### src/rtl/ram_arb_if.sv
// Request/response bundle between the CPU data side, the host debug loader and the shared RAM port.
// The arbiter takes the slave modport; the requesters and the RAM model take the master modport.
interface ram_arb_if #(
  parameter int XLEN = 32,
  parameter int AW   = 32
);
  logic              cpu_req_i;
  logic              cpu_we_i;
  logic [AW-1:0]     cpu_addr_i;
  logic [XLEN-1:0]   cpu_wdata_i;
  logic [XLEN/8-1:0] cpu_be_i;
  logic              cpu_gnt_o;
  logic              cpu_rvld_o;
  logic [XLEN-1:0]   cpu_rdata_o;

  logic              host_req_i;
  logic              host_we_i;
  logic [AW-1:0]     host_addr_i;
  logic [XLEN-1:0]   host_wdata_i;
  logic [XLEN/8-1:0] host_be_i;
  logic              host_gnt_o;
  logic              host_rvld_o;
  logic [XLEN-1:0]   host_rdata_o;

  logic              ram_en_o;
  logic              ram_we_o;
  logic [AW-1:0]     ram_addr_o;
  logic [XLEN-1:0]   ram_wdata_o;
  logic [XLEN/8-1:0] ram_be_o;
  logic [XLEN-1:0]   ram_rdata_i;

  modport slave (
    input  cpu_req_i, cpu_we_i, cpu_addr_i, cpu_wdata_i, cpu_be_i,
    output cpu_gnt_o, cpu_rvld_o, cpu_rdata_o,
    input  host_req_i, host_we_i, host_addr_i, host_wdata_i, host_be_i,
    output host_gnt_o, host_rvld_o, host_rdata_o,
    output ram_en_o, ram_we_o, ram_addr_o, ram_wdata_o, ram_be_o,
    input  ram_rdata_i
  );

  modport master (
    output cpu_req_i, cpu_we_i, cpu_addr_i, cpu_wdata_i, cpu_be_i,
    input  cpu_gnt_o, cpu_rvld_o, cpu_rdata_o,
    output host_req_i, host_we_i, host_addr_i, host_wdata_i, host_be_i,
    input  host_gnt_o, host_rvld_o, host_rdata_o,
    input  ram_en_o, ram_we_o, ram_addr_o, ram_wdata_o, ram_be_o,
    output ram_rdata_i
  );
endinterface

### src/rtl/ram_arb.sv
// Shares one synchronous RAM port between the CPU (fixed priority) and the host debug path,
// with a starvation counter that periodically forces a single host grant.
module ram_arb #(
  parameter int XLEN       = 32,
  parameter int AW         = 32,
  parameter int RD_LAT     = 1,
  parameter int STARVE_LIM = 16
) (
  input logic       clk_i,
  input logic       rst_i,
  ram_arb_if.slave  bus
);
  localparam int BW = XLEN / 8;

  logic [7:0]      starve_cnt;
  logic            force_host;
  logic            cpu_gnt;
  logic            host_gnt;
  logic            rd_push;
  logic [RD_LAT:0] tag_vld;
  logic [RD_LAT:0] tag_host;
  logic            cpu_rvld;
  logic            host_rvld;

  logic            ram_en;
  logic            ram_we;
  logic [AW-1:0]   ram_addr;
  logic [XLEN-1:0] ram_wdata;
  logic [BW-1:0]   ram_be;

  assign force_host = (starve_cnt >= 8'(STARVE_LIM));
  assign cpu_gnt    = ~rst_i & bus.cpu_req_i & ~(force_host & bus.host_req_i);
  assign host_gnt   = ~rst_i & bus.host_req_i & (~bus.cpu_req_i | force_host);
  assign rd_push    = (cpu_gnt & ~bus.cpu_we_i) | (host_gnt & ~bus.host_we_i);

  always_ff @(posedge clk_i or posedge rst_i) begin
    if (rst_i) begin
      ram_en     <= 1'b0;
      ram_we     <= 1'b0;
      ram_addr   <= '0;
      ram_wdata  <= '0;
      ram_be     <= '0;
      starve_cnt <= '0;
      tag_vld    <= '0;
      tag_host   <= '0;
    end else begin
      if (cpu_gnt) begin
        ram_en    <= 1'b1;
        ram_we    <= bus.cpu_we_i;
        ram_addr  <= bus.cpu_addr_i;
        ram_wdata <= bus.cpu_wdata_i;
        ram_be    <= bus.cpu_be_i;
      end else if (host_gnt) begin
        ram_en    <= 1'b1;
        ram_we    <= bus.host_we_i;
        ram_addr  <= bus.host_addr_i;
        ram_wdata <= bus.host_wdata_i;
        ram_be    <= bus.host_be_i;
      end else begin
        ram_en <= 1'b0;
        ram_we <= 1'b0;
      end

      // A forced grant clears the count, so forcing never lasts more than one cycle.
      if (bus.host_req_i & ~host_gnt) begin
        if (starve_cnt != 8'hFF) starve_cnt <= starve_cnt + 8'd1;
      end else begin
        starve_cnt <= '0;
      end

      // Stage k holds the tag of the read granted k+1 cycles ago; the top stage lines up with RAM data.
      tag_vld  <= {tag_vld[RD_LAT-1:0], rd_push};
      tag_host <= {tag_host[RD_LAT-1:0], host_gnt};
    end
  end

  assign cpu_rvld  = tag_vld[RD_LAT] & ~tag_host[RD_LAT];
  assign host_rvld = tag_vld[RD_LAT] & tag_host[RD_LAT];

  assign bus.cpu_gnt_o    = cpu_gnt;
  assign bus.host_gnt_o   = host_gnt;
  assign bus.cpu_rvld_o   = cpu_rvld;
  assign bus.host_rvld_o  = host_rvld;
  assign bus.cpu_rdata_o  = cpu_rvld  ? bus.ram_rdata_i : '0;
  assign bus.host_rdata_o = host_rvld ? bus.ram_rdata_i : '0;

  assign bus.ram_en_o    = ram_en;
  assign bus.ram_we_o    = ram_we;
  assign bus.ram_addr_o  = ram_addr;
  assign bus.ram_wdata_o = ram_wdata;
  assign bus.ram_be_o    = ram_be;
endmodule

### src/flat_wrapper.sv
// flat-port wrapper written by rule: the top's interface ports become plain ports
module ram_arb_flat 
#(
  parameter int XLEN       = 32,
  parameter int AW         = 32,
  parameter int RD_LAT     = 1,
  parameter int STARVE_LIM = 16
)
  (clk_i, rst_i, bus_cpu_req_i, bus_cpu_we_i, bus_cpu_addr_i, bus_cpu_wdata_i, bus_cpu_be_i, bus_cpu_gnt_o, bus_cpu_rvld_o, bus_cpu_rdata_o, bus_host_req_i, bus_host_we_i, bus_host_addr_i, bus_host_wdata_i, bus_host_be_i, bus_host_gnt_o, bus_host_rvld_o, bus_host_rdata_o, bus_ram_en_o, bus_ram_we_o, bus_ram_addr_o, bus_ram_wdata_o, bus_ram_be_o, bus_ram_rdata_i);
  ram_arb_if #(.XLEN(XLEN), .AW(AW)) bus_i ();
  input logic clk_i;
  input logic rst_i;
  input wire logic [$bits(bus_i.cpu_req_i)-1:0] bus_cpu_req_i;
  input wire logic [$bits(bus_i.cpu_we_i)-1:0] bus_cpu_we_i;
  input wire logic [$bits(bus_i.cpu_addr_i)-1:0] bus_cpu_addr_i;
  input wire logic [$bits(bus_i.cpu_wdata_i)-1:0] bus_cpu_wdata_i;
  input wire logic [$bits(bus_i.cpu_be_i)-1:0] bus_cpu_be_i;
  output wire logic [$bits(bus_i.cpu_gnt_o)-1:0] bus_cpu_gnt_o;
  output wire logic [$bits(bus_i.cpu_rvld_o)-1:0] bus_cpu_rvld_o;
  output wire logic [$bits(bus_i.cpu_rdata_o)-1:0] bus_cpu_rdata_o;
  input wire logic [$bits(bus_i.host_req_i)-1:0] bus_host_req_i;
  input wire logic [$bits(bus_i.host_we_i)-1:0] bus_host_we_i;
  input wire logic [$bits(bus_i.host_addr_i)-1:0] bus_host_addr_i;
  input wire logic [$bits(bus_i.host_wdata_i)-1:0] bus_host_wdata_i;
  input wire logic [$bits(bus_i.host_be_i)-1:0] bus_host_be_i;
  output wire logic [$bits(bus_i.host_gnt_o)-1:0] bus_host_gnt_o;
  output wire logic [$bits(bus_i.host_rvld_o)-1:0] bus_host_rvld_o;
  output wire logic [$bits(bus_i.host_rdata_o)-1:0] bus_host_rdata_o;
  output wire logic [$bits(bus_i.ram_en_o)-1:0] bus_ram_en_o;
  output wire logic [$bits(bus_i.ram_we_o)-1:0] bus_ram_we_o;
  output wire logic [$bits(bus_i.ram_addr_o)-1:0] bus_ram_addr_o;
  output wire logic [$bits(bus_i.ram_wdata_o)-1:0] bus_ram_wdata_o;
  output wire logic [$bits(bus_i.ram_be_o)-1:0] bus_ram_be_o;
  input wire logic [$bits(bus_i.ram_rdata_i)-1:0] bus_ram_rdata_i;
  assign bus_i.cpu_req_i = bus_cpu_req_i;
  assign bus_i.cpu_we_i = bus_cpu_we_i;
  assign bus_i.cpu_addr_i = bus_cpu_addr_i;
  assign bus_i.cpu_wdata_i = bus_cpu_wdata_i;
  assign bus_i.cpu_be_i = bus_cpu_be_i;
  assign bus_cpu_gnt_o = bus_i.cpu_gnt_o;
  assign bus_cpu_rvld_o = bus_i.cpu_rvld_o;
  assign bus_cpu_rdata_o = bus_i.cpu_rdata_o;
  assign bus_i.host_req_i = bus_host_req_i;
  assign bus_i.host_we_i = bus_host_we_i;
  assign bus_i.host_addr_i = bus_host_addr_i;
  assign bus_i.host_wdata_i = bus_host_wdata_i;
  assign bus_i.host_be_i = bus_host_be_i;
  assign bus_host_gnt_o = bus_i.host_gnt_o;
  assign bus_host_rvld_o = bus_i.host_rvld_o;
  assign bus_host_rdata_o = bus_i.host_rdata_o;
  assign bus_ram_en_o = bus_i.ram_en_o;
  assign bus_ram_we_o = bus_i.ram_we_o;
  assign bus_ram_addr_o = bus_i.ram_addr_o;
  assign bus_ram_wdata_o = bus_i.ram_wdata_o;
  assign bus_ram_be_o = bus_i.ram_be_o;
  assign bus_i.ram_rdata_i = bus_ram_rdata_i;
  ram_arb #(.XLEN(XLEN), .AW(AW), .RD_LAT(RD_LAT), .STARVE_LIM(STARVE_LIM)) u_core (.clk_i(clk_i), .rst_i(rst_i), .bus(bus_i));
endmodule
### config.mk
export PLATFORM = ihp-sg13g2
export DESIGN_NAME = ram_arb_flat
export DESIGN_NICKNAME = d
export VERILOG_FILES = /design/src/rtl/ram_arb_if.sv /design/src/rtl/ram_arb.sv /design/src/flat_wrapper.sv
export SDC_FILE = /design/constraint.sdc
export NUM_CORES = 1
export LEC_CHECK = 0
export ABC_AREA = 0
export ABC_CLOCK_PERIOD_IN_PS = 3000
export BUFFER_PORTS_ARGS = -buffer_cell sg13g2_buf_2
export CAP_MARGIN = 10
export CORE_MARGIN = 20
export CORE_UTILIZATION = 44
export DETAILED_ROUTE_END_ITERATION = 6
export PLACE_DENSITY_LB_ADDON = 0.25
export SKIP_CTS_REPAIR_TIMING = 1
export SLEW_MARGIN = 20
export SYNTH_ARGS = -nofsm -noshare
export SYNTH_HDL_FRONTEND = slang
export SYNTH_SLANG_ARGS = --single-unit
### constraint.sdc
create_clock -name clk_i -period 3 [get_ports clk_i]
set_input_delay 0.3 -clock clk_i [delete_from_list [all_inputs] [get_ports clk_i]]
set_output_delay 0.3 -clock clk_i [all_outputs]
set_load 0.05 [all_outputs]
# --- Yosys cells after proc, flatten, opt, wreduce, memory -nomap -nowiden ---
# Cells that the tools add are included.
word_totals:
  register_bits: 82
  latch_bits: 0
  ram_bits: 0
  mem_bits_ro: 0
  out_inout_bits: 138
  wordCells: 46
  n_memories: 0
op_classes:
  addsub: 1
  n_mul: 0
  n_div: 0
  magnitude_cmp: 1
  n_eq_ne: 2
  n_shift: 0
  n_mux: 14
  n_bitwise: 19
  reduce_logical: 1
ops:
  columns: ["op", "count"]
  rows:
  - ["$mux W32", 6]
  - ["$mux W8", 2]
  - ["$and A1 B1 Y1", 10]
  - ["$add A8 B1 Y8 const B", 1]
  - ["$ge A8 B5 Y1 const B", 1]
  - ["$mux W4", 2]
  - ["$ne A8 B8 Y1 const B", 1]
  - ["$not A1 Y1", 7]
  - ["$mux W1", 4]
  - ["$ne A2 B2 Y1 const B", 1]
  - ["$or A1 B1 Y1", 2]
  - ["$reduce_bool A2 Y1", 1]

# --- Longest topological paths before layout ---
# Gate-level depths: netlist of the first run.
logic_depth:
  depth_word: 6
  mapped_depth: 8

# --- Worst setup path before layout of the first run ---
# No wires, ideal clock.
synth_timing:
  path_kind: "input-to-reg"
  start: "input port rst_i"
  end: "register u_core.ram_wdata[17] (netlist: u_core.bus.ram_wdata_o[17])"
  arrival_time_ns: 2.173
  setup_slack_ns: 0.707
  cell_stages: 8
  path_cell_list: "inv_1 -> o21ai_1 -> buf_2 -> inv_2 -> buf_2 -> buf_2 -> nand3_1 -> nand2_1"
synth_between:
  elab_chain_len: 4
  elab_cells_between_ends: 7
  classes_between: "mux (1); bitwise (5); reduce/logical (1)"
synth_rtl:
  columns: ["item", "line", "text"]
  rows:
  - ["start, declared", "flat_wrapper.sv:12", "input logic rst_i;"]
  - ["$not A1 Y1 *", "ram_arb.sv:32, ram_arb.sv:33", null]
  - ["$and A1 B1 Y1, on equally long branches (2 in a row)", "ram_arb.sv:32, ram_arb.sv:33", null]
  - ["$mux W32 or $reduce_bool A2 Y1 (tied branches)", null, null]
  - ["end signal, assigned", "ram_arb.sv:51", "ram_wdata <= bus.cpu_wdata_i;"]
  - ["end signal, assigned", "ram_arb.sv:57", "ram_wdata <= bus.host_wdata_i;"]
  - ["end, declared", "ram_arb.sv:28", "logic [XLEN-1:0] ram_wdata;"]
# Every way passes the cells marked *; elsewhere a longest branch is shown, timed or not.
# A chain may end at the register's enable or synchronous reset.

# --- Final worst setup path of the first run ---
layout_timing:
  start: "register u_core.starve_cnt[6]"
  end: "output port bus_cpu_gnt_o"
layout_between:
  elab_chain_len: 4
layout_rtl:
  columns: ["item", "line", "text"]
  rows:
  - ["start, declared", "ram_arb.sv:15", "logic [7:0] starve_cnt;"]
  - ["start signal, assigned", "ram_arb.sv:66", "if (starve_cnt != 8'hFF) starve_cnt <= starve_cnt + 8'd1;"]
  - ["$ge A8 B5 Y1", "ram_arb.sv:31", "assign force_host = (starve_cnt >= 8'(STARVE_LIM));"]
  - ["$and A1 B1 Y1", "ram_arb.sv:32", "assign cpu_gnt = ~rst_i & bus.cpu_req_i & ~(force_host & bus.host_req_i);"]
  - ["$not A1 Y1", "ram_arb.sv:32", null]
  - ["$and A1 B1 Y1", "ram_arb.sv:32", null]
  - ["end, declared", "flat_wrapper.sv:18", "output wire logic [$bits(bus_i.cpu_gnt_o)-1:0] bus_cpu_gnt_o;"]
# Every way passes these cells.

==> results of run 1 <==
routing by layer:
| metal | vias to the layer above | wire length (µm) | global-route usage, % |
|---|---|---|---|
| Metal5 | - | 0 | 0 |
| Metal4 | 0 | 342 | 0 |
| Metal2 | 2067 | 11800 | 25.6 |
| Metal3 | 68 | 11800 | 18.8 |
| Metal1 | 2317 | - | - |
cell families (layout without fill, tap and decap cells):
logic type / Yosys count / count (layout)
and+or+nand+nor: 233 / 233
muxes: 1 / 1
DFF: 82 / 82
AOI/OAI and AO/OA: 79 / 79
buffers and inverters: 45 / 410
power breakdown:
part	switching [W]	total, W	internal, W
sequential	0.0000480	0.00167	0.00162
clock	0.000303	0.000719	0.000416
combinational	0.000430	0.000638	0.000208
total	0.000780	0.00303	0.00225
cells in the mapped netlist:
cell type / n / share of area [%]
a21o_1: 1 / 0.17
a21oi_1: 6 / 0.74
a22oi_1: 69 / 10
and2_1: 67 / 8.2
and3_1: 1 / 0.17
buf_1: 17 / 1.7
buf_2: 11 / 1.4
buf_4: 1 / 0.20
buf_8: 9 / 2.9
dfrbpq_1: 82 / 54
inv_1: 5 / 0.37
inv_2: 1 / 0.098
inv_8: 1 / 0.25
mux2_1: 1 / 0.25
nand2_1: 71 / 7.0
nand2b_1: 3 / 0.37
nand2b_2: 1 / 0.20
nand3_1: 71 / 8.7
nand4_1: 1 / 0.15
nor2_1: 7 / 0.69
nor2b_1: 3 / 0.37
nor3_1: 6 / 0.74
nor4_1: 1 / 0.15
o21ai_1: 3 / 0.37
or4_1: 1 / 0.20
sequential cells by signal, indices dropped and copies added, names as in the netlist:
register	cells
u_core.bus.ram_we_o	1
u_core.tag_vld	2
u_core.bus.ram_be_o	4
u_core.bus.ram_addr_o	32
u_core.tag_host	2
u_core.bus.ram_en_o	1
u_core.bus.ram_wdata_o	32
u_core.starve_cnt	8
final cells by class:
| class | count | area share, % |
|---|---|---|
| flip-flops and latches | 82 | 37.7 |
| repair buffers | 372 | 30.6 |
| multi-input cells | 313 | 26.8 |
| clock buffers | 17 | 3.68 |
| clock inverters | 14 | 0.715 |
| inverters | 7 | 0.494 |
final timing paths:
path	end	slack (ns)	cells after the start
setup / recovery	bus_cpu_gnt_o	1.23	5
hold / removal	u_core.tag_vld[0]$_DFF_PP0_	0.12	2
setup reg to reg	u_core.bus.ram_addr_o[7]$_DFFE_PP0P_	1.39	8
hold reg to reg	u_core.tag_vld[1]$_DFF_PP0_	0.20	0
max in group asynchronous	u_core.bus.ram_wdata_o[18]$_DFFE_PP0P_	1.82	6
min in group asynchronous	u_core.starve_cnt[4]$_DFFE_PP0P_	0.43	3
per-stage QoR:
| stage | instance area [µm²] | worst slack (ns) | hold WS [ns] | total power [W] | util, % |
|---|---|---|---|---|---|
| final | 10700 | 1.23 | 0.119 | 0.00303 | 66.2 |
| after global routing | 10700 | 1.11 | 0.0965 | 0.00313 | 66.2 |
| after CTS | 10700 | 1.24 | 0.112 | 0.00304 | 66.2 |
| after detailed placement | 10200 | 1.27 | 0.188 | 0.00232 | 63.3 |
| after global placement | 10200 | 1.35 | 0.184 | 0.00231 | 63.3 |
| after floorplan | 7370 | 0.707 | 0.184 | 0.00208 | - |
==> qor.csv, run 1 <==
stage,metric,value,unit
synthesis,synth_area,0.00737,mm²
global_route,grtUsageTotal,10.9,%
sta,period_share,59.0,%
layout,layoutNonFillerInstCount,805,
drt,drt_wl_total,23900,µm
setup_path,startpoint_type,flip-flop,
clock_tree,root_buffer,buf_4,
sta,drv_fanout,1,
clock_tree,clk_pin_slew,0.04,ns
floorplan,start_util,45.8,%
sta,slew_viol_final,0,
layout,num_antenna_cells,0,
sta,finClkSkew,0.00477,ns
clock_tree,htreeDepth,4,
floorplan,die_x,169,µm
setup_path,crit_chain,or4_1 -> a21o_1 -> inv_8 -> buf_1 -> buf_2,
synthesis,yosysUniqueCellTypes,25,
synthesis,avgSynthCellArea,16.8,µm²
place,gp_congestion,0.667,
sta,period_needed,1.77,ns
drt,drc,0,
layout,drive_above_1_share,41.1,%
floorplan,dieArea,0.0287,mm²
power,power_leakage,411,nW
drt,routed_via_density,5.53,
synthesis,synth_mux_area_share,0.246,%
setup_path,cp_max_fo,8,
power,power.density,284,mW/mm²
layout,final_cell_mix,"311 x buf_2, 82 x dfrbpq_1, 71 x nand3_1, 71 x nand2_1, 69 x a22oi_1",
setup_path,required,2.70,ns
status,violations,fanout limit,
setup_path,slowest_delay,0.27,ns
place,io_buffers,311,
min_path,hold_class,input port to flip-flop,
status,status,finished with violations,
synthesis,seq_area_frac_synth,54.5,%
synthesis,synth-xor-area-share,0,%
floorplan,nWellTaps,0,
layout,final_common_cell,buf_2,
synthesis,synth_cells,440,
layout,multiInputGateArea,0.00285,mm²
drt,post_drt_wl_per_cell,29.7,µm
drt,firstDrtPassIters,4,
drt,ant_nets,0,
floorplan,core,0.0161,mm²
clock_tree,cts.sink_count,82,
place,dp_hpwl,20500,µm
sta,finalHoldViolations,0,
setup_path,crit_family,buffers and inverters,
synthesis,synth_comb_area_leader,simple AND/OR/NAND/NOR gates,
layout,seqCellArea,0.00402,mm²
drt,drtIter0Drc,241,
synthesis,synth_fp_nets,614,
synthesis,synth_compound_gate_area_share,11.4,%
global_route,grt.overflow.total,0,
setup_path,crit_path_end_kind,output pin,
sta,fmax,0.565,GHz
setup_path,path_class,flip-flop to output pin,
setup_path,timing.critical_path.from,u_core.starve_cnt[6]$_DFFE_PP0P_,
sta,rsz0062_at_grt,no,
sta,slew_headroom,85.4,%
global_route,grt_max_degree,17,
global_route,grt_pass1_vias,4605,
clock_tree,clk_latency,0.33,ns
setup_path,rr_startpoint,u_core.starve_cnt[6]$_DFFE_PP0P_,
sta,worst_pin_slew,0.366,ns
synthesis,synth-simple-area-share,27.0,%
synthesis,yosysWarnings,1,
setup_path,slowest_stage,a21o_1,
layout,fin_nets,967,
synthesis,synth_seq_cells,82,
setup_path,crit_arrival,1.47,ns
min_path,worstHoldStart,bus_cpu_we_i,
global_route,antenna_found_initial,0,
clock_tree,clock_path_buffers,2,
place,place_inst,774,
sta,setup_viol,0,
setup_path,path_buf_inv,3,
clock_tree,cts_buffers,17,
floorplan,rows,33,
floorplan,io_pins,312,
job,drv_cap,0,
drt,num_vias,4452,
global_route,grt_pass1_wl,34400,µm
clock_tree,cts_tree,done,
sta,setup_tns,0,ns
layout,area_growth,44.5,%
power,peakVddDrop,3.65,mV
layout,nFillCells,854,
floorplan,die_h,169,µm
Note: power is estimated with default switching activity, not from simulation.
==> inputs of run 2 (changes only) <==
Settings changed: ABC_AREA 0 to 1, ABC_CLOCK_PERIOD_IN_PS 3000 to 1400, CORE_UTILIZATION 44 to 40.
Clock period 3 ns to 1.4 ns, I/O delays scaled along.
==> run 2 against run 1 <==
Register-to-register slack worse by 1.3 ns. The run still ends with fanout limit unresolved. Synthesized cell count is 25% higher. Critical path depth is 6 higher. Critical endpoint is now u_core.bus.ram_wdata_o[16]$_DFFE_PP0P_.
==> qor.csv, run 2 <==
stage,metric,value,unit,change
status,status,finished with violations,,
status,violations,fanout limit,,
setup_path,path_class,input port to flip-flop,,
power,peakVddDrop,34.2,mV,+840%
synthesis,synth.area.top_cells,"dfrbpq_1 52%, nand3_1 17%, nand2_1 15%",,
floorplan,io_pins,312,,unchanged
floorplan,nWellTaps,0,,unchanged
global_route,grt.overflow.total,0,,unchanged
synthesis,seq_area_frac_synth,52.2,%,-2.3 points
floorplan,die_h,179,µm,+5.5%
drt,drtIter0Drc,387,,+61%
drt,drc,0,,unchanged
floorplan,die_x,179,µm,+5.5%
layout,final_cell_mix,"314 x buf_2, 162 x nand2_1, 140 x nand3_1",,
synthesis,synth_seq_cells,82,,unchanged
drt,routed_via_density,5.39,,-2.5%
synthesis,synth.top_cells.by_count,"163 x nand2_1, 140 x nand3_1, 82 x dfrbpq_1",,
drt,drt_wl_total,29800,µm,+25%
clock_tree,clk_latency,0.33,ns,about the same
clock_tree,clock_path_buffers,2,,unchanged
synthesis,synth_area,0.00769,mm²,+4.4%
clock_tree,htreeDepth,4,,unchanged
setup_path,timing.reg2reg.setup_slack,0.08,ns,-1.31 ns
setup_path,required,1.61,ns,-1.09 ns
clock_tree,cts_tree,done,,
synthesis,synth_top_area_share,52.2,%,-2.3 points
setup_path,crit_path_end_kind,flip-flop,,
power,power_leakage,443,nW,+8.0%
synthesis,yosysMostFrequentCell,nand2_1,,
layout,nFillCells,817,,-4.3%
floorplan,core,0.0183,mm²,+14%
sta,period_needed,1.34,ns,
layout,seqCellArea,0.00402,mm²,unchanged
sta,setup_viol,0,,unchanged
floorplan,start_util,42.1,%,-3.7 points
drt,num_vias,5646,,+27%
layout,fin_util,72.1,%,+5.9 points
layout,fin_nets,1209,,+25%
drt,ant_nets,0,,unchanged
sta,slew_viol_final,0,,unchanged
place,dp_hpwl,22100,µm,+7.5%
synthesis,yosysWarnings,1,,unchanged
global_route,grt_pass1_vias,5029,,+9.2%
global_route,grt_max_degree,17,,unchanged
sta,period_share,95.8,%,
layout,final_common_cell,buf_2,,
layout,drive_above_1_share,33.3,%,-7.8 points
sta,slew_headroom,91.0,%,+5.6 points
sta,finClkSkew,0.00382,ns,-0.000951 ns
sta,drv_fanout,1,,unchanged
setup_path,cp_max_fo,7,,-1
place,io_buffers,311,,unchanged
sta,finalHoldViolations,0,,unchanged
synthesis,synth_fp_nets,725,,+18%
min_path,hold_class,input port to flip-flop,,
place,gp_congestion,0.616,,-7.7%
setup_path,startpoint_type,input port,,
layout,area_growth,71.3,%,
power,power.density,502,mW/mm²,+77%
clock_tree,clk_pin_slew,0.03,ns,about the same
global_route,grt_pass1_wl,36500,µm,+6.2%
synthesis,yosysUniqueCellTypes,19,,-24%
power,p_total,0.00661,W,+120%
synthesis,synth.largest_area_cell,dfrbpq_1,,
setup_path,crit_arrival,1.56,ns,+0.09 ns
layout,num_antenna_cells,0,,unchanged
clock_tree,cts_buffers,17,,unchanged
clock_tree,root_buffer,buf_4,,
clock_tree,cts.sink_count,82,,unchanged
floorplan,dieArea,0.0319,mm²,+11%
sta,worst_pin_slew,0.225,ns,-0.141 ns
floorplan,rows,35,,+6.1%
drt,post_drt_wl_per_cell,28.5,µm,-4.2%
job,drv_cap,0,,unchanged
layout,multiInputGateArea,0.00312,mm²,+9.3%
synthesis,synth_cells,551,,+25%
sta,fmax,0.745,GHz,
global_route,grtUsageTotal,10.4,%,-0.52 points
synthesis,avgSynthCellArea,14.0,µm²,-17%
global_route,antenna_found_initial,0,,unchanged
sta,holdWs,0.00255,ns,-0.117 ns
synthesis,ys.flop_type,dfrbpq_1,,
drt,firstDrtPassIters,5,,+1
-- run 2: changes by cell type in the layout (fill, tap and decap cells not counted), moves of 5 or more --
cell	delta
a21oi_1	-6
nor3_1	-5
nand2_1	+91
buf_4	+6
dlygate4sd3_1	+115
inv_1	+37
nand3_1	+69
a22oi_1	-69
nor2_1	+62
and2_1	-67
-- run 2: final cells by class --
class                   instances  area share, %
repair buffers                501           40.3
flip-flops and latches         82           30.5
clock inverters                14          0.578
multi-input cells             387           23.7
clock buffers                  17           2.97
inverters                      46           2.04
-- run 2: metal layers --
layer / wire (µm) / share of wire [%] / up-vias / GRT usage [%]
Metal4: 1720 / 5.8 / 4 / 0.0856
Metal3: 12300 / 41 / 251 / 16.2
Metal5: 45 / 0.15 / - / 0
Metal1: - / - / 2803 / -
Metal2: 15700 / 53 / 2588 / 26.4
-- run 2: report_power, final --
group | switching [W] | internal (W)
clock network | 0.000643 | 0.000891
logic | 0.000916 | 0.000603
registers | 0.0000911 | 0.00347
-- run 2: worst paths after layout --
| path | startpoint | end | cells past startpoint |
|---|---|---|---|
| setup reg to reg | u_core.starve_cnt[7]$_DFFE_PP0P_ | u_core.bus.ram_wdata_o[16]$_DFFE_PP0P_ | 8 |
| hold reg to reg | u_core.tag_host[0]$_DFF_PP0_ | u_core.tag_host[1]$_DFF_PP0_ | 0 |
| setup / recovery | rst_i | u_core.bus.ram_wdata_o[16]$_DFFE_PP0P_ | 11 |
| max in group asynchronous | rst_i | u_core.bus.ram_addr_o[8]$_DFFE_PP0P_ | 6 |
| min in group asynchronous | rst_i | u_core.bus.ram_wdata_o[20]$_DFFE_PP0P_ | 3 |
| hold / removal | bus_cpu_wdata_i[19] | u_core.bus.ram_wdata_o[19]$_DFFE_PP0P_ | 3 |
-- run 2: critical path: stages --
cell and delay (ns):
dlygate4sd3_1 0.36, buf_2 0.09, inv_4 0.04, nand2_1 0.10
inv_1 0.05, nand2_1 0.10, inv_4 0.06, buf_1 0.13
nand2_1 0.07, nand3_1 0.04, dlygate4sd3_1 0.37
-- run 2: metrics by stage --
stage,TNS [ns],area [µm²],instances,setup WS [ns]
2_1_floorplan,0,7700,551,0.0533
3_3_place_gp,0,10800,901,0.297
3_5_place_dp,0,10800,901,0.256
4_1_cts,0,11300,932,0.0126
5_1_grt,-0.0355,13200,1047,-0.0244
6_report,0,13200,1047,0.0584
-- run 2: cells by family after synthesis --
kind of cell              count (synthesis)  synth area share, %
and+or+nand+nor                         384                 40.0
DFF                                      82                 52.2
buffers and inverters                    82                 7.33
AOI/OAI and AO/OA                         2                0.236
xor gates and xnor gates                  1                0.189
==> inputs of run 3 (changes only) <==
Settings changed: ABC_AREA 1 to 0, CORE_UTILIZATION 40 to 39, RECOVER_POWER from default to 25.
==> run 3 against run 2 <==
The run still ends with fanout limit unresolved. Flip-flop and latch count is the same. Sequential power is essentially flat. Sequential share of layout area grew 0.67 points. Critical path depth shrank 4. Final cell count shrank 10%. Via count shrank 4.7%. Power grew 2.3%. First-iteration DRC count shrank 11%. Highest routed layer is now Metal4.
==> qor.csv, run 3 (synthesis results as in run 1) <==
stage,metric,value,unit,change
power,p_comb_share,24.2,%,+1.2 points
power,p_switching,0.00174,W,+5.8%
sta,period_share,96.4,%,+0.59 points
layout,area_growth,75.1,%,
global_route,antenna_found_initial,0,,unchanged
global_route,grt.overflow.total,0,,unchanged
setup_path,cp_max_fo,8,,+1
power,clockPowerShare,22.7,%,-0.5 points
clock_tree,htreeDepth,4,,unchanged
floorplan,die_x,178,µm,-0.67%
layout,seqCellArea,0.00402,mm²,about the same
global_route,grt_pass1_vias,4637,,-7.8%
floorplan,rows,35,,unchanged
place,dp_hpwl,20700,µm,-6.1%
layout,final_common_cell,buf_2,,
power,seqPwrFrac,53.0,%,-0.8 points
drt,ant_nets,0,,unchanged
power,power_leakage,462,nW,+4.1%
layout,nFillCells,795,,-2.7%
layout,num_antenna_cells,0,,unchanged
power,power.density,524,mW/mm²,+4.5%
layout,final_cell_mix,"310 x buf_2, 125 x dlygate4sd3_1, 80 x dfrbpq_1",,
sta,slew_headroom,89.3,%,-1.7 points
place,gp_congestion,0.606,,-1.6%
global_route,grt_max_degree,17,,unchanged
sta,setup_viol,0,,unchanged
min_path,hold_class,input port to flip-flop,,
layout,fin_util,71.1,%,-0.98 points
setup_path,crit_arrival,1.56,ns,about the same
setup_path,required,1.61,ns,about the same
clock_tree,cts_tree,done,,
clock_tree,clk_latency,0.33,ns,about the same
drt,firstDrtPassIters,5,,unchanged
global_route,grt_pass1_wl,34400,µm,-5.6%
power,internal-power,0.00502,W,+1.2%
clock_tree,clock_path_buffers,2,,unchanged
place,place_inst,786,,-13%
place,io_buffers,311,,unchanged
layout,layoutNonFillerInstCount,942,,-10%
power,peakVddDrop,12.9,mV,-62%
clock_tree,cts.sink_count,82,,unchanged
floorplan,die_h,178,µm,-0.67%
job,drv_cap,0,,unchanged
layout,multiInputGateArea,0.00287,mm²,-8.0%
power,switching_share,25.8,%,+0.84 points
sta,fmax,0.741,GHz,-0.62%
layout,drive_above_1_share,36.7,%,+3.4 points
layout,fin_nets,1104,,-8.7%
drt,num_vias,5379,,-4.7%
setup_path,crit_path_end_kind,flip-flop,,
drt,drt_wl_total,29300,µm,-1.7%
sta,finClkSkew,0.00421,ns,+0.000389 ns
clock_tree,clk_pin_slew,0.04,ns,about the same
clock_tree,root_buffer,buf_4,,
drt,drtIter0Drc,343,,-11%
floorplan,core,0.0182,mm²,-0.69%
sta,slew_viol_final,0,,unchanged
sta,worst_pin_slew,0.268,ns,+0.0429 ns
floorplan,nWellTaps,0,,unchanged
sta,finalHoldViolations,0,,unchanged
status,status,finished with violations,,
drt,drc,0,,unchanged
floorplan,io_pins,312,,unchanged
drt,post_drt_wl_per_cell,31.1,µm,+9.3%
global_route,grtUsageTotal,9.95,%,-0.43 points
setup_path,path_class,flip-flop to flip-flop,,
floorplan,dieArea,0.0315,mm²,-1.3%
power,p_total,0.00677,W,+2.3%
sta,period_needed,1.35,ns,+0.00833 ns
drt,routed_via_density,5.71,,+5.9%
setup_path,startpoint_type,flip-flop,,
status,violations,fanout limit,,
sta,drv_fanout,1,,unchanged
floorplan,start_util,40.6,%,-1.5 points
clock_tree,cts_buffers,17,,unchanged
sta,holdWs,0.0132,ns,+0.0107 ns
-- run 3: per-stage QoR --
step | TNS (ns) | setup slack (ns) | cell area [µm²]
2_1_floorplan | 0 | 0.227 | 7380
3_3_place_gp | 0 | 0.195 | 10300
3_5_place_dp | 0 | 0.0806 | 10400
4_1_cts | -0.114 | -0.0368 | 10800
5_1_grt | -0.0253 | -0.0159 | 12900
6_report | 0 | 0.0501 | 12900
-- run 3: final timing paths --
check | from | end | slack (ns) | cells after the start
hold reg to reg | u_core.tag_host[0]$_DFF_PP0_ | u_core.tag_host[1]$_DFF_PP0_ | 0.20 | 0
max in group asynchronous | rst_i | u_core.bus.ram_addr_o[24]$_DFFE_PP0P_ | 0.48 | 5
setup reg to reg | u_core.starve_cnt[5]$_DFFE_PP0P_ | u_core.bus.ram_wdata_o[30]$_DFFE_PP0P_ | 0.05 | 7
setup / recovery | u_core.starve_cnt[5]$_DFFE_PP0P_ | u_core.bus.ram_wdata_o[30]$_DFFE_PP0P_ | 0.05 | 7
hold / removal | bus_cpu_wdata_i[17] | u_core.bus.ram_wdata_o[17]$_DFFE_PP0P_ | 0.01 | 3
min in group asynchronous | rst_i | u_core.bus.ram_we_o$_DFF_PP0_ | 0.19 | 2
-- run 3: layout make-up --
cell class                      count  area share (%)
Clock inverter                     14           0.590
Clock buffer                       17            3.03
Sequential cell                    82            31.1
Timing Repair Buffer              509            42.6
Inverter                            7           0.407
Multi-Input combinational cell    313            22.2
-- run 3: power groups by stage --
| stage | registers (W) | logic, W | clock network [W] |
|---|---|---|---|
| 2_1_floorplan | 0.00404 | 0.000396 | 0 |
| 3_3_place_gp | 0.00361 | 0.00137 | 0 |
| 3_5_place_dp | 0.00361 | 0.00138 | 0 |
| 4_1_cts | 0.00358 | 0.00139 | 0.00156 |
| 5_1_grt | 0.00361 | 0.00172 | 0.00165 |
| 6_report | 0.00359 | 0.00164 | 0.00154 |
-- run 3: critical path, stage by stage, from the launching register on --
cell	delay (ns)
dfrbpq_2	0.21
or4_1	0.20
a21o_2	0.19
inv_8	0.06
buf_8	0.09
a22oi_1	0.06
nand2_1	0.05
dlygate4sd3_1	0.37
-- run 3: per-layer routing --
metal / GRT usage (%) / vias up / wire [µm]
Metal5: 0 / - / 0
Metal4: 0 / 0 / 1760
Metal3: 16.8 / 249 / 12600
Metal2: 23.8 / 2534 / 15000
Metal1: - / 2596 / -
